--- config.mk ---
export PLATFORM = ihp-sg13g2
export DESIGN_NAME = mem_stage
export DESIGN_NICKNAME = d
export VERILOG_FILES = /design/src/rtl/mem_stage_pkg.sv /design/src/rtl/mem_stage_stack_ptr.sv /design/src/rtl/mem_stage.sv
export SDC_FILE = /design/constraint.sdc
export NUM_CORES = 1
export LEC_CHECK = 0
export ABC_CLOCK_PERIOD_IN_PS = 1900
export BUFFER_PORTS_ARGS = -buffer_cell sg13g2_buf_2
export CAP_MARGIN = 20
export CORE_ASPECT_RATIO = 0.7
export CORE_MARGIN = 18
export CORE_UTILIZATION = 35
export DETAILED_ROUTE_END_ITERATION = 8
export GPL_TIMING_DRIVEN = 0
export HOLD_SLACK_MARGIN = 0.02
export PLACE_DENSITY_LB_ADDON = 0.12
export SETUP_SLACK_MARGIN = 0.15
export SLEW_MARGIN = 20
export SYNTH_ARGS = -nofsm -noshare
export SYNTH_HDL_FRONTEND = slang
export SYNTH_SLANG_ARGS = --single-unit
--- constraint.sdc ---
create_clock -name clk -period 1.9 [get_ports clk]
set_clock_uncertainty 0.15 [all_clocks]
set_input_delay 0.38 -clock clk [delete_from_list [all_inputs] [get_ports clk]]
set_output_delay 0.38 -clock clk [all_outputs]
set_load 0.02 [all_outputs]
--- src/rtl/mem_stage_pkg.sv ---
// mem_stage_pkg -- shared types and constants for the memory stage.
//   state_t : IDLE / ACCESS / DONE sequencing of one memory instruction
//   op_t    : decoded memory operation (OP_NONE = pass-through)
//   word_t  : which field a single 16-bit memory beat carries
//   MEM_*   : bit positions inside the i_Mem control field
//   ADDR_W  : data-memory / stack-pointer width, SP_RESET : SP after reset
package mem_stage_pkg;

  localparam int ADDR_W = 20;
  localparam logic [ADDR_W-1:0] SP_RESET = 20'hFFFFF;
  localparam logic [ADDR_W-1:0] SP_ONE   = 20'h00001;

  localparam int MEM_READ  = 0;
  localparam int MEM_WRITE = 1;
  localparam int MEM_PUSH  = 2;
  localparam int MEM_POP   = 3;
  localparam int MEM_PC    = 4;
  localparam int MEM_FLAGS = 5;

  typedef enum logic [1:0] {IDLE, ACCESS, DONE} state_t;
  typedef enum logic [2:0] {OP_NONE, OP_READ, OP_WRITE, OP_PUSH, OP_POP} op_t;
  typedef enum logic [1:0] {W_DATA, W_PC_HI, W_PC_LO, W_FLAG} word_t;

  // One operation per instruction, highest priority first.
  function automatic op_t decode_op(input logic [5:0] mem);
    op_t op;
    op = OP_NONE;
    if (mem[MEM_PUSH])       op = OP_PUSH;
    else if (mem[MEM_POP])   op = OP_POP;
    else if (mem[MEM_WRITE]) op = OP_WRITE;
    else if (mem[MEM_READ])  op = OP_READ;
    return op;
  endfunction

  // Beats per instruction; the flags bit only counts together with the pc bit.
  function automatic logic [1:0] word_count(input op_t op, input logic [5:0] mem);
    logic [1:0] n;
    n = 2'd1;
    if ((op == OP_PUSH || op == OP_POP) && mem[MEM_PC])
      n = mem[MEM_FLAGS] ? 2'd3 : 2'd2;
    return n;
  endfunction

endpackage

--- src/rtl/mem_stage_stack_ptr.sv ---
// stack_ptr -- 20-bit stack pointer register with modulo-2^20 step logic.
//   clk, rst      : clock, asynchronous active-low reset (value -> SP_RESET)
//   inc, dec      : step up / down by one this cycle (inc wins if both)
//   value         : current stack pointer
//   value_up      : value + 1, used as the pre-incremented pop address
module stack_ptr
  import mem_stage_pkg::*;
(
  input  logic              clk,
  input  logic              rst,
  input  logic              inc,
  input  logic              dec,
  output logic [ADDR_W-1:0] value,
  output logic [ADDR_W-1:0] value_up
);

  // Natural 20-bit wrap gives FFFFF+1=00000 and 00000-1=FFFFF.
  assign value_up = value + SP_ONE;

  always_ff @(posedge clk or negedge rst) begin
    if (!rst)
      value <= SP_RESET;
    else if (inc)
      value <= value_up;
    else if (dec)
      value <= value - SP_ONE;
  end

endmodule

--- src/rtl/mem_stage.sv ---
// mem_stage -- pipeline memory stage: read/write/push/pop, multi-word pc/flags
// stack transfers over a ready-handshaked 16-bit data-memory port.
//   clk, rst (async active-low)
//   i_valid, i_Mem, i_WB, i_Rdst, i_pc, i_alu, i_read_data1, i_flag : ALU/MEM buffer
//   mem_req, mem_we, mem_addr, mem_wdata, mem_rdata, mem_ready      : data memory
//   stall : holds the upstream buffer while an access is pending
//   o_valid, o_WB, o_Rdst, o_alu, o_mem_data                        : to writeback
//   o_new_pc/o_pc_load, o_flag/o_flag_load : one-cycle restore pulses from pops
//   o_sp : current stack pointer
module mem_stage
  import mem_stage_pkg::*;
(
  input  logic              clk,
  input  logic              rst,
  input  logic              i_valid,
  input  logic [5:0]        i_Mem,
  input  logic [3:0]        i_WB,
  input  logic [2:0]        i_Rdst,
  input  logic [31:0]       i_pc,
  input  logic [15:0]       i_alu,
  input  logic [15:0]       i_read_data1,
  input  logic [3:0]        i_flag,
  output logic              mem_req,
  output logic              mem_we,
  output logic [ADDR_W-1:0] mem_addr,
  output logic [15:0]       mem_wdata,
  input  logic [15:0]       mem_rdata,
  input  logic              mem_ready,
  output logic              stall,
  output logic              o_valid,
  output logic [3:0]        o_WB,
  output logic [2:0]        o_Rdst,
  output logic [15:0]       o_alu,
  output logic [15:0]       o_mem_data,
  output logic [31:0]       o_new_pc,
  output logic              o_pc_load,
  output logic [3:0]        o_flag,
  output logic              o_flag_load,
  output logic [ADDR_W-1:0] o_sp
);

  state_t      state_reg;
  op_t         op_reg;
  logic [1:0]  k_reg, n_reg;
  logic        pc_op_reg, flags_op_reg, pt_valid_reg;
  logic [3:0]  wb_reg, flag_in_reg, flag_out_reg;
  logic [2:0]  rdst_reg;
  logic [31:0] pc_reg, new_pc_reg;
  logic [15:0] alu_reg, rd1_reg, mem_data_reg;

  op_t               cur_op;
  word_t             word;
  logic              accept_mem, beat_done, last_beat, sp_inc, sp_dec;
  logic [ADDR_W-1:0] sp, sp_up;

  stack_ptr u_sp (
    .clk      (clk),
    .rst      (rst),
    .inc      (sp_inc),
    .dec      (sp_dec),
    .value    (sp),
    .value_up (sp_up)
  );

  always_comb begin
    cur_op     = decode_op(i_Mem);
    accept_mem = (state_reg == IDLE) && i_valid && (cur_op != OP_NONE);
    // Gated by rst so the buffer is released the instant reset is applied.
    stall      = rst && ((state_reg == ACCESS) || accept_mem);
    mem_req    = (state_reg == ACCESS);
    beat_done  = mem_req && mem_ready;
    last_beat  = (k_reg == n_reg - 2'd1);
    sp_dec     = beat_done && (op_reg == OP_PUSH);
    sp_inc     = beat_done && (op_reg == OP_POP);

    // Push stores hi, lo, flags going down; pop retrieves them in reverse.
    word = W_DATA;
    if (pc_op_reg) begin
      if (op_reg == OP_PUSH)
        word = (k_reg == 2'd0) ? W_PC_HI : (k_reg == 2'd1) ? W_PC_LO : W_FLAG;
      else if (flags_op_reg)
        word = (k_reg == 2'd0) ? W_FLAG : (k_reg == 2'd1) ? W_PC_LO : W_PC_HI;
      else
        word = (k_reg == 2'd0) ? W_PC_LO : W_PC_HI;
    end

    mem_addr = '0;
    if (mem_req) begin
      case (op_reg)
        OP_PUSH: mem_addr = sp;
        OP_POP:  mem_addr = sp_up;
        default: mem_addr = {4'b0, alu_reg};
      endcase
    end

    mem_we    = mem_req && (op_reg == OP_WRITE || op_reg == OP_PUSH);
    mem_wdata = '0;
    if (mem_we) begin
      case (word)
        W_PC_HI: mem_wdata = pc_reg[31:16];
        W_PC_LO: mem_wdata = pc_reg[15:0];
        W_FLAG:  mem_wdata = {12'b0, flag_in_reg};
        default: mem_wdata = rd1_reg;
      endcase
    end
  end

  always_ff @(posedge clk or negedge rst) begin
    if (!rst) begin
      state_reg    <= IDLE;
      op_reg       <= OP_NONE;
      k_reg        <= '0;
      n_reg        <= '0;
      pc_op_reg    <= 1'b0;
      flags_op_reg <= 1'b0;
      pt_valid_reg <= 1'b0;
      wb_reg       <= '0;
      rdst_reg     <= '0;
      alu_reg      <= '0;
      pc_reg       <= '0;
      rd1_reg      <= '0;
      flag_in_reg  <= '0;
      mem_data_reg <= '0;
      new_pc_reg   <= '0;
      flag_out_reg <= '0;
    end else begin
      pt_valid_reg <= 1'b0;
      case (state_reg)
        IDLE: begin
          if (i_valid) begin
            wb_reg   <= i_WB;
            rdst_reg <= i_Rdst;
            alu_reg  <= i_alu;
            if (cur_op == OP_NONE) begin
              pt_valid_reg <= 1'b1;
            end else begin
              op_reg       <= cur_op;
              pc_op_reg    <= (word_count(cur_op, i_Mem) != 2'd1);
              flags_op_reg <= (word_count(cur_op, i_Mem) == 2'd3);
              n_reg        <= word_count(cur_op, i_Mem);
              pc_reg       <= i_pc;
              rd1_reg      <= i_read_data1;
              flag_in_reg  <= i_flag;
              k_reg        <= 2'd0;
              state_reg    <= ACCESS;
            end
          end
        end
        ACCESS: begin
          if (mem_ready) begin
            if (!mem_we) begin
              case (word)
                W_PC_HI: new_pc_reg[31:16] <= mem_rdata;
                W_PC_LO: new_pc_reg[15:0]  <= mem_rdata;
                W_FLAG:  flag_out_reg      <= mem_rdata[3:0];
                default: mem_data_reg      <= mem_rdata;
              endcase
            end
            k_reg <= k_reg + 2'd1;
            if (last_beat)
              state_reg <= DONE;
          end
        end
        // The buffer still shows the finished instruction here; ignore it.
        DONE:    state_reg <= IDLE;
        default: state_reg <= IDLE;
      endcase
    end
  end

  assign o_valid     = (state_reg == DONE) || pt_valid_reg;
  assign o_pc_load   = (state_reg == DONE) && (op_reg == OP_POP) && pc_op_reg;
  assign o_flag_load = (state_reg == DONE) && (op_reg == OP_POP) && flags_op_reg;
  assign o_WB        = wb_reg;
  assign o_Rdst      = rdst_reg;
  assign o_alu       = alu_reg;
  assign o_mem_data  = mem_data_reg;
  assign o_new_pc    = new_pc_reg;
  assign o_flag      = flag_out_reg;
  assign o_sp        = sp;

endmodule

Word level (Yosys, flattened, before mapping)
Index checks and enable logic that the tools add are counted.

Muxes and demuxes: 35. Add/subtract/negate cells: 4. Reduce and logical (&&, ||, !) cells: 30. Bitwise gates (word level): 3. Equality and inequality tests: 18.

Operators with widths (number): two-way mux 20 bit (3); case mux 16 bit (3 select lines) (1); case mux 20 bit (2 select lines) (1); two-way mux 2 bit (19); AND reduction 4 bit (6); adder 20 x 1 -> 20 bit, second input constant (1); subtractor 20 x 1 -> 20 bit, second input constant (1); two-way mux 16 bit (1); logical AND 1 bit (11); equality test 3 x 2 -> 1 bit, second input constant (3); equality test 2 bit, second input constant (4); case mux 2 bit (2 select lines) (2); equality test 2 x 1 -> 1 bit, second input constant (3); equality test 3 bit, second input constant (2); two-way mux 1 bit (6); two-way mux 3 bit (2); inequality test 2 x 1 -> 1 bit, second input constant (3); logical NOT 2 bit (2); logical OR 1 bit (4); inequality test 2 bit, second input constant (2); nonzero test 2 bit (2); logical NOT 3 bit (1); NOT 1 bit (3); AND reduction 3 bit (1); other kinds (6) (6).

Output and inout port bits: 137. Input port bits: 101. Word-level logic and storage cells: 108. Flip-flop bits (word level): 159.

Depth between registers and ports, before layout
Gate-level depths: netlist (run 1).

Word-level depth: 12. Depth in mapped cells: 10. Depth with buffers taken out: 6.

Modules after synthesis
A second synthesis (run 1) with hierarchy kept.

Cell total of the unflattened synthesis: 668. Area, all modules: 13989.3 µm².

Modules (own cells, without submodules): mem_stage (times used 1, seq. area each 6760.5 µm², cells each 491, area each 11320.3 µm²); stack_ptr (times used 1, seq. area each 979.8 µm², cells each 177, area each 2668.9 µm²).

Least setup slack after synthesis (run 1)
No wires, ideal clock.

Path kind: reg2out. Start: register u_sp.value[7]. End: output port mem_addr[18]. Cell stages (with the launch flop): 8. Buffers on the path: 2. Slack: 0.177 ns. Required time: 1.370 ns. Arrival: 1.193 ns. Cells stage by stage: dfrbpq_1 buf_2 or4_1 nor4_2 and2_1 buf_1 nand2_1 a221oi_1.

Longest elaborated chain between the ends: 3.

RTL lines: from (decl) (RTL line mem_stage_stack_ptr.sv:13) `output logic [ADDR_W-1:0] value,`; from (signal assigned) (RTL line mem_stage_stack_ptr.sv:24) `value <= value_up;`; from (signal assigned) (RTL line mem_stage_stack_ptr.sv:26) `value <= value - SP_ONE;`; adder 20 x 1 -> 20 bit (RTL line mem_stage_stack_ptr.sv:18) `assign value_up = value + SP_ONE;`; case mux 20 bit (2 select lines) (RTL line mem_stage.sv:89) `case (op_reg)`; two-way mux 20 bit (RTL line mem_stage.sv:88) `if (mem_req) begin`; to (decl) (RTL line mem_stage.sv:25) `output logic [ADDR_W-1:0] mem_addr,`.

Every way passes these cells.

Final worst setup path (run 1)
Start: register u_sp.value[1]. End: output port mem_addr[14].

The elaborated chain is that of the path after synthesis.

==> flow_summary.json, run 1 <==
{
  "pin_count": 238,
  "yosysSeqAreaShare_pct": 54.2,
  "worst_slack_ns": -0.539,
  "fp.dieH_um": 205,
  "synth.cell_area_um2": 14300,
  "port_buffers": 237,
  "clock-sinks": 158,
  "cts_buffer_depth": 3,
  "core_area_um2": 40100,
  "grt-ovfl-total": 0,
  "chipWidth_um": 277,
  "clockRootBuffer": "buf_8",
  "crit_type": "flop to output port",
  "seq_area_um2": 7750,
  "setup.worst_path.end_class": "output port",
  "wl_per_cell_um": 34.0,
  "min_delay_path_depth": 2,
  "routed_via_density": 5.90,
  "syn_area_per_cell_um2": 19.8,
  "clk_pin_slew_ns": 0.03,
  "final-setup-viol-count": 39,
  "cts_buffers": 49,
  "crit_fanout": 4,
  "syn_inst": 720,
  "fin_cells": 1219,
  "final_common_cell": "buf_2",
  "final_cell_mix": "272 x buf_2, 155 x dfrbpq_1, 130 x mux2_1",
  "placed_cells": 1025,
  "drcViolationCount": 0,
  "hp-class": "input port to flop",
  "synth_flop_cell": "dfrbpq_1",
  "p_total_mw": 18.2,
  "ys_ff_latch": 158,
  "drv_slew": 0,
  "setup_tns_ns": -13.54,
  "dieArea_um2": 56900,
  "synth_nets": 821,
  "status": "finished with violations",
  "clock_latency_ns": 0.37,
  "ir_worst_vdd_mv": 10.3,
  "worstPathRequired_ns": 1.37,
  "dp_hpwl_um": 30700,
  "synth_cell_types": 32,
  "p_per_area_nw_per_um2": 841,
  "r2r_cells": 23,
  "maxSlewHeadroom_pct": 86.8,
  "drv_fanout": 1,
  "n_antenna_cell": 0,
  "finalCriticalPeriod_ns": 2.44,
  "grt_pass1_vias": 7608,
  "cts_tree": "done",
  "rows": 44,
  "max_clock_freq_ghz": 0.410,
  "gp_congestion": 0.564,
  "rsz0062_at_grt": "yes",
  "worst_pin_slew_ns": 0.330,
  "period_share_pct": 128,
  "drtPass1Iterations": 5,
  "final_nets": 1320,
  "grt.total_usage_pct": 9.24,
  "grt_max_degree": 17,
  "totalWireLength_um": 41400,
  "antenna_left": 0,
  "dr.first_iter.drc_count": 370,
  "start_util_pct": 35.6,
  "cp-start-kind": "flop",
  "critPathArrivalTime_ns": 1.91,
  "p_leak_nw": 1360,
  "yosysWarningCount": 1,
  "fillCellCount": 2162,
  "nWellTaps": 0,
  "syn_to_final_growth_pct": 51.4,
  "htreeDepth": 5,
  "ff2ff_setup_slack_ns": -0.48,
  "violations": "fanout limit, setup timing",
  "antenna_found_initial": 0,
  "hold_viol_final": 0,
  "layout-drive-gt1-share_pct": 38.1,
  "final_util_pct": 54.0,
  "grt_pass1_wl_um": 59000,
  "num_vias": 7198,
  "whs_ns": 0.0500,
  "drv_cap": 0,
  "multi_input_area_um2": 6010
}
cells in the mapped netlist (7+ instances only):
cell type,number,area share (%)
a21o_1,8,0.71
o21ai_1,44,2.8
or2_1,9,0.57
nand4_1,7,0.53
nand2b_1,23,1.5
dfrbpq_1,158,54
a22oi_1,26,2.0
or4_1,7,0.71
inv_1,32,1.2
a21oi_1,47,3.0
nor2_1,22,1.1
mux2_1,130,17
nand3_1,24,1.5
buf_1,33,1.7
nor3_1,15,0.95
nand2_1,23,1.2
nor2b_1,7,0.44
buf_2,20,1.3
and2_1,10,0.64
nand3b_1,7,0.62
a221oi_1,9,0.91
nor4_1,14,1.1
xnor2_1,18,1.8
power breakdown:
group	internal, mW	switching [mW]
Clock	2.50	1.16
Sequential	6.53	0.584
Combinational	4.00	3.41
timing repair:
action | CTS | global route
setup endpoints to repair | 121 | 108
pin swaps | 72 | 32
hold buffers | 1 | 31
setup buffers | 72 | 40
endpoints found under the hold margin | 1 | 31
gates resized for setup | 186 | 66
final cells by class:
class,instances,share of cell area [%]
Multi-Input combinational cell,465,27.8
Clock inverter,2,0.0503
Buffer,64,4.33
Sequential cell,158,35.8
Timing Repair Buffer,448,24.1
Clock buffer,49,6.95
Inverter,33,0.956
worst max-delay path, cell delays in order, from the launching register on:
cell and delay (ns):
dfrbpq_2 0.18, buf_8 0.07, buf_16 0.07, or3_1 0.14
buf_2 0.09, buf_8 0.08, or4_1 0.20, buf_8 0.09
buf_1 0.08, buf_2 0.09, o21ai_1 0.10, nand3_1 0.12
a21oi_1 0.09, buf_2 0.13
worst paths after layout:
check | end | startpoint
min in group asynchronous | rd1_reg[1]$_DFFE_PN0P_ | rst
min | o_WB[0]$_DFFE_PN0P_ | i_WB[0]
max in group asynchronous | flag_in_reg[0]$_DFFE_PN0P_ | rst
max | mem_addr[14] | u_sp.value[1]$_DFFE_PN1P_
min reg2reg | u_sp.value[19]$_DFFE_PN1P_ | u_sp.value[19]$_DFFE_PN1P_
max reg2reg | u_sp.value[16]$_DFFE_PN1P_ | u_sp.value[1]$_DFFE_PN1P_
kinds of logic after synthesis:
| kind of cell | after synthesis | share of synthesized area [%] |
|---|---|---|
| AND/OR/NAND/NOR | 182 | 12.2 |
| flip-flops | 158 | 54.2 |
| AO/OA/AOI/OAI | 134 | 9.38 |
| multiplexers | 130 | 16.5 |
| buffers and inverters | 97 | 5.79 |
| XOR/XNOR | 19 | 1.93 |
per-layer routing:
metal,up-vias,GRT usage (%),routed length [um]
Metal1,3682,-,-
Metal2,3377,20.7,20700
Metal3,135,16.6,20000
Metal4,4,0.0767,738
Metal5,-,0,8
stage by stage:
| stage | setup WS, ns | cell area [um^2] |
|---|---|---|
| floorplan | 0.177 | 14300 |
| global placement | -1.12 | 16400 |
| finish | -0.539 | 21600 |
| detailed placement | -0.622 | 16900 |
| CTS | -0.389 | 20300 |
| global route | -0.659 | 21600 |
No activity file was read; power rests on OpenSTA's default activity.
==> inputs of run 2 (changes only) <==
--- a/config.mk
+++ b/config.mk
@@ -11,8 +11,8 @@
 export CORE_ASPECT_RATIO = 0.7
 export CORE_MARGIN = 18
 export CORE_UTILIZATION = 35
+export CTS_BUF_LIST = sg13g2_buf_2
 export DETAILED_ROUTE_END_ITERATION = 8
-export GPL_TIMING_DRIVEN = 0
 export HOLD_SLACK_MARGIN = 0.02
 export PLACE_DENSITY_LB_ADDON = 0.12
 export SETUP_SLACK_MARGIN = 0.15
==> run 2 against run 1 <==
  * The flow still finishes with violations (fanout limit, setup timing)
  * Clock-buffer cell count did not move
  * Utilization fell by 1.5 points
  * Design area fell by 2.8%
  * Wire length fell by 3.7%
  * Critical endpoint is now u_sp.value[16]$_DFFE_PN1P_
  * Largest cell class unchanged
  * Highest routed layer is now Metal4
==> flow_summary.json, run 2 (synthesis results as in run 1) <==
{
  "final_cell_mix": "318 x buf_2, 180 x buf_1, 149 x dfrbpq_1",
  "nWellTaps": 0,
  "clockRootBuffer": "buf_2",
  "drtPass1Iterations": 4,
  "setup.worst_path.end_class": "flop",
  "layout-drive-gt1-share_pct": 33.2,
  "dpl_cell_area_um2": 16900,
  "p_comb_share_pct": 42.9,
  "finalCriticalPeriod_ns": 2.34,
  "status": "finished with violations",
  "num_vias": 7478,
  "power.share.clock_pct": 9.0,
  "dr.first_iter.drc_count": 236,
  "whs_ns": 0.0971,
  "antenna_left": 0,
  "hold_viol_final": 0,
  "clock_latency_ns": 0.44,
  "worst_pin_slew_ns": 0.285,
  "grt_pass1_vias": 8190,
  "r2r_cells": 20,
  "worstPathRequired_ns": 2.07,
  "start_util_pct": 35.6,
  "chipWidth_um": 277,
  "p_seq_share_pct": 48.1,
  "final-setup-viol-count": 71,
  "port_buffers": 237,
  "totalWireLength_um": 39900,
  "grt_max_degree": 17,
  "wl_metal4_um": 658,
  "rows": 44,
  "worst_slack_ns": -0.436,
  "clock-sinks": 158,
  "drcViolationCount": 0,
  "metal3_length_um": 18800,
  "violations": "fanout limit, setup timing",
  "cpMostUsedCell": "buf_1",
  "switchingPower_mw": 4.58,
  "period_share_pct": 123,
  "pin_count": 238,
  "gp_congestion": 0.571,
  "grt-ovfl-total": 0,
  "drv_cap": 0,
  "crit_fanout": 3,
  "cts_tree": "done",
  "hp-class": "input port to flop",
  "ir_worst_vdd_mv": 14.8,
  "core_area_um2": 40100,
  "dieArea_um2": 56900,
  "critPathArrivalTime_ns": 2.51,
  "rsz0062_at_grt": "yes",
  "p_total_mw": 14.9,
  "clk_pin_slew_ns": 0.07,
  "cp-start-kind": "flop",
  "crit_type": "flop to flop",
  "final_common_cell": "buf_2",
  "final_nets": 1411,
  "p_per_area_nw_per_um2": 707,
  "min_delay_path_depth": 4,
  "p_leak_nw": 1360,
  "fp.dieH_um": 205,
  "crit_chain": "or4_1 > or4_1 > buf_8 > nor4_2 > buf_1 > buf_1 > buf_1 > buf_1 > buf_1 > buf_1 > buf_1 > buf_1 > buf_2 > buf_2 > buf_2 > buf_1 > buf_1 > buf_1 > o21ai_1 > xnor2_1",
  "drv_slew": 0,
  "slowest_stage": "or4_1",
  "routed_via_density": 5.71,
  "cts_buffer_depth": 3,
  "grt_pass1_wl_um": 59200,
  "fin_area_um2": 21000,
  "n_antenna_cell": 0,
  "top_layer_used": "Metal4",
  "max_clock_freq_ghz": 0.428,
  "drt-metal2-wl_um": 20400,
  "syn_to_final_growth_pct": 47.2,
  "setup_tns_ns": -16.99,
  "intPower_mw": 10.3,
  "drv_fanout": 1,
  "htreeDepth": 5,
  "dp_hpwl_um": 29000,
  "maxSlewHeadroom_pct": 88.6,
  "max_stage_delay_ns": 0.25,
  "p_sw_share_pct": 30.8,
  "antenna_found_initial": 0,
  "wl_per_cell_um": 30.5,
  "cts_buffers": 49,
  "grt.total_usage_pct": 9.02,
  "final_util_pct": 52.5
}
## run 2: cell types whose count changed in the layout (fill, tap and decap cells not counted), moves of 3 or more
| cell | change |
|---|---|
| a21oi_2 | -6 |
| a21oi_1 | +6 |
| dlygate4sd3_1 | +68 |
| nand2_2 | -3 |
| buf_8 | -43 |
| buf_2 | +46 |
| buf_1 | +54 |
| dfrbpq_1 | -6 |
| buf_16 | -32 |
| nand2_1 | +3 |
| dfrbpq_2 | +6 |
## run 2: what timing repair did
action | in CTS | in global routing
hold endpoints to repair | 134 | 2
setup buffers | 98 | 36
resized for setup | 74 | 85
setup endpoints to repair | 57 | 78
hold buffers | 98 | 2
pin swaps | 63 | 56
## run 2: cell type report
type                            count  area (um^2)
Clock buffer                       49          445
Inverter                           33          194
Timing Repair Buffer              603         6640
Multi-Input combinational cell    465         5990
Sequential cell                   158         7760
Fill cell                        2225        19000
Clock inverter                      2         10.9
## run 2: power groups by stage
stage | Sequential (mW) | Clock [mW] | Combinational, mW
2_1_floorplan | 7.37 | 0 | 2.92
3_3_place_gp | 7.23 | 0 | 5.24
3_5_place_dp | 7.22 | 0 | 5.24
4_1_cts | 7.14 | 1.37 | 5.93
5_1_grt | 7.26 | 1.52 | 6.85
6_report | 7.15 | 1.33 | 6.38
## run 2: worst paths after layout
| path | slack (ns) | endpoint | from |
|---|---|---|---|
| hold reg to reg | 0.13 | u_sp.value[19]$_DFFE_PN1P_ | u_sp.value[19]$_DFFE_PN1P_ |
| max in group asynchronous | 0.55 | o_new_pc[1]$_DFFE_PN0P_ | rst |
| hold / removal | 0.1 | op_reg[2]$_DFFE_PN0P_ | i_Mem[3] |
| setup / recovery | -0.44 | u_sp.value[16]$_DFFE_PN1P_ | u_sp.value[7]$_DFFE_PN1P_ |
| min in group asynchronous | 0.37 | o_alu[6]$_DFFE_PN0P_ | rst |
| setup reg to reg | -0.44 | u_sp.value[16]$_DFFE_PN1P_ | u_sp.value[7]$_DFFE_PN1P_ |
## run 2: critical path: cells and delay by family, from the launching register on
| kind | cells | cell delay [ns] |
|---|---|---|
| compound gates | 1 | 0.07 |
| xor+xnor | 1 | 0.10 |
| simple gates | 3 | 0.63 |
| flops | 1 | 0.20 |
| buf+inv | 15 | 1.07 |
## run 2: metrics by stage
stage | worst slack [ns] | cells
6_report | -0.436 | 1310
5_1_grt | -0.552 | 1310
4_1_cts | -0.329 | 1272
3_5_place_dp | 0.0416 | 1025
3_3_place_gp | 0.0448 | 1025
2_1_floorplan | 0.177 | 720
## run 2: metal layers
| layer | vias to the layer above | track usage, % |
|---|---|---|
| Metal4 | 0 | 0.0153 |
| Metal5 | - | 0 |
| Metal3 | 134 | 16.1 |
| Metal2 | 3494 | 20.4 |
| Metal1 | 3850 | - |
==> inputs of run 3 (changes only) <==
--- a/config.mk
+++ b/config.mk
@@ -11,12 +11,12 @@
 export CORE_ASPECT_RATIO = 0.7
 export CORE_MARGIN = 18
 export CORE_UTILIZATION = 35
-export CTS_BUF_LIST = sg13g2_buf_2
+export CTS_BUF_LIST = sg13g2_buf_16
 export DETAILED_ROUTE_END_ITERATION = 8
 export HOLD_SLACK_MARGIN = 0.02
 export PLACE_DENSITY_LB_ADDON = 0.12
 export SETUP_SLACK_MARGIN = 0.15
-export SLEW_MARGIN = 20
+export SLEW_MARGIN = 10
 export SYNTH_ARGS = -nofsm -noshare
 export SYNTH_HDL_FRONTEND = slang
 export SYNTH_SLANG_ARGS = --single-unit
==> run 3 against run 2 <==
  * Cell count shrank 9.2%
  * Setup slack better by 0.24 ns
  * Clock-buffer cell count stayed put
  * Sequential power rose by 0.7%
  * Die area is the same
  * Critical path type unchanged
  * First-iteration DRC count up 21%
  * The flow still finishes with violations (fanout limit, setup timing)
==> flow_summary.json, run 3 (synthesis results as in run 1) <==
{
  "dp_hpwl_um": 29000,
  "maxSlewHeadroom_pct": 88.3,
  "gp_congestion": 0.571,
  "ff2ff_setup_slack_ns": -0.20,
  "cts_hold_buf": 0,
  "crit_end": "u_sp.value[16]$_DFFE_PN1P_",
  "path_buf_inv": 12,
  "grt-ovfl-total": 0,
  "final_nets": 1291,
  "htreeDepth": 5,
  "ir_worst_vdd_mv": 31.1,
  "crit_fanout": 6,
  "layout-drive-gt1-share_pct": 36.0,
  "max_clock_freq_ghz": 0.476,
  "grt.total_usage_pct": 8.76,
  "clock-sinks": 158,
  "pin_count": 238,
  "n_antenna_cell": 0,
  "cp-start-kind": "flop",
  "routed_via_density": 5.82,
  "num_vias": 6924,
  "dr.first_iter.drc_count": 286,
  "final_util_pct": 52.1,
  "worst_pin_slew_ns": 0.294,
  "final_common_cell": "buf_2",
  "regToRegEndpoint": "u_sp.value[16]$_DFFE_PN1P_",
  "dieArea_um2": 56900,
  "port_buffers": 237,
  "hp-class": "input port to flop",
  "grt_pass1_vias": 7655,
  "drv_slew": 0,
  "worstPathRequired_ns": 1.91,
  "drv_fanout": 1,
  "nWellTaps": 0,
  "rsz0062_at_grt": "yes",
  "clk_pin_slew_ns": 0.02,
  "whs_ns": 0.123,
  "wl_per_cell_um": 32.3,
  "critPathArrivalTime_ns": 2.11,
  "max_stage_delay_ns": 0.24,
  "drv_cap": 0,
  "pre_cts_slack_ns": 0.0416,
  "crit_family": "buffers and inverters",
  "final_cell_mix": "272 x buf_2, 162 x buf_1, 149 x dfrbpq_1",
  "path_depth": 17,
  "period_share_pct": 110,
  "drcViolationCount": 0,
  "finalCriticalPeriod_ns": 2.10,
  "hold_viol_final": 0,
  "cts_buffer_depth": 3,
  "crit_chain": "or4_1 > or4_1 > buf_8 > nor4_2 > buf_1 > buf_1 > buf_1 > buf_1 > buf_1 > buf_1 > buf_1 > buf_1 > buf_1 > buf_1 > buf_1 > o21ai_1 > xnor2_1",
  "setup.worst_path.end_class": "flop",
  "slowest_stage": "or4_1",
  "cts_buffers": 49,
  "core_area_um2": 40100,
  "rows": 44,
  "p_per_area_nw_per_um2": 886,
  "crit_start": "u_sp.value[3]$_DFFE_PN1P_",
  "crit_type": "flop to flop",
  "drtPass1Iterations": 4,
  "grt_pass1_wl_um": 56800,
  "fp.dieH_um": 205,
  "start_util_pct": 35.6,
  "clock_latency_ns": 0.29,
  "antenna_found_initial": 0,
  "grt_max_degree": 17,
  "violations": "fanout limit, setup timing",
  "totalWireLength_um": 38500,
  "antenna_left": 0,
  "cts_tree": "done",
  "clockRootBuffer": "buf_16",
  "syn_to_final_growth_pct": 46.2,
  "r2r-start": "u_sp.value[3]$_DFFE_PN1P_",
  "chipWidth_um": 277,
  "final-setup-viol-count": 67,
  "status": "finished with violations",
  "p_leak_nw": 1380,
  "cpMostUsedCell": "buf_1",
  "worst_slack_ns": -0.199,
  "r2r_cells": 17
}
[run 3: changes by cell type in the layout (fill, tap and decap cells not counted), moves of 3 or more]
cell,before,now
buf_2,318,272
dlygate4sd3_1,100,0
buf_16,3,51
nor2_2,6,3
buf_8,42,37
buf_1,180,162
nor2_1,16,19
[run 3: how the worst min path moves through the flow]
stage	from	to	slack [ns]	cells past startpoint
6_report	i_Mem[5]	n_reg[0]$_DFFE_PN0P_	0.12	3
5_1_grt	i_pc[2]	pc_reg[2]$_DFFE_PN0P_	0.07	2
3_5_place_dp	u_sp.value[19]$_DFFE_PN1P_	u_sp.value[19]$_DFFE_PN1P_	0.12	1
3_3_place_gp	u_sp.value[19]$_DFFE_PN1P_	u_sp.value[19]$_DFFE_PN1P_	0.13	1
2_1_floorplan	u_sp.value[19]$_DFFE_PN1P_	u_sp.value[19]$_DFFE_PN1P_	0.11	1
4_1_cts	i_read_data1[3]	rd1_reg[3]$_DFFE_PN0P_	0.07	2
[run 3: where the power goes]
part	switching, mW	internal (mW)
logic	3.08	3.14
registers	0.649	6.55
clock network	1.35	3.73
total	5.08	13.4
[run 3: what timing repair did]
| action | CTS | global route |
|---|---|---|
| pin swaps | 66 | 54 |
| resized for setup | 62 | 81 |
| setup buffers | 80 | 34 |
| setup endpoints to repair | 51 | 73 |
[run 3: through the flow]
stage	std cells	setup TNS, ns	power, mW	cell area (um^2)
after global routing	1190	-13.39	19.3	20900
after detailed placement	1025	0	12.5	16900
after CTS	1156	-3.34	18.1	20100
after floorplan	720	0	10.3	14300
final	1190	-6.19	18.5	20900
after global placement	1025	0	12.5	16900
[run 3: final cells by class]
type | count | area [um^2]
clock buffers | 49 | 2220
flip-flops and latches | 158 | 7760
repair buffers | 483 | 4750
fillers | 2211 | 19200
inverters | 33 | 196
clock inverters | 2 | 10.9
multi-input cells | 465 | 5940
[run 3: worst min-delay path, cell delays in order]
cell and delay [ns]:
buf_2 0.06, inv_1 0.03, a22oi_1 0.04
[run 3: layer usage]
metal | global-route usage [%] | vias to the layer above | wire, um
Metal3 | 15.8 | 83 | 18700
Metal4 | 0 | 0 | 587
Metal1 | - | 3624 | -
Metal5 | 0 | - | 0
Metal2 | 19.6 | 3217 | 19200
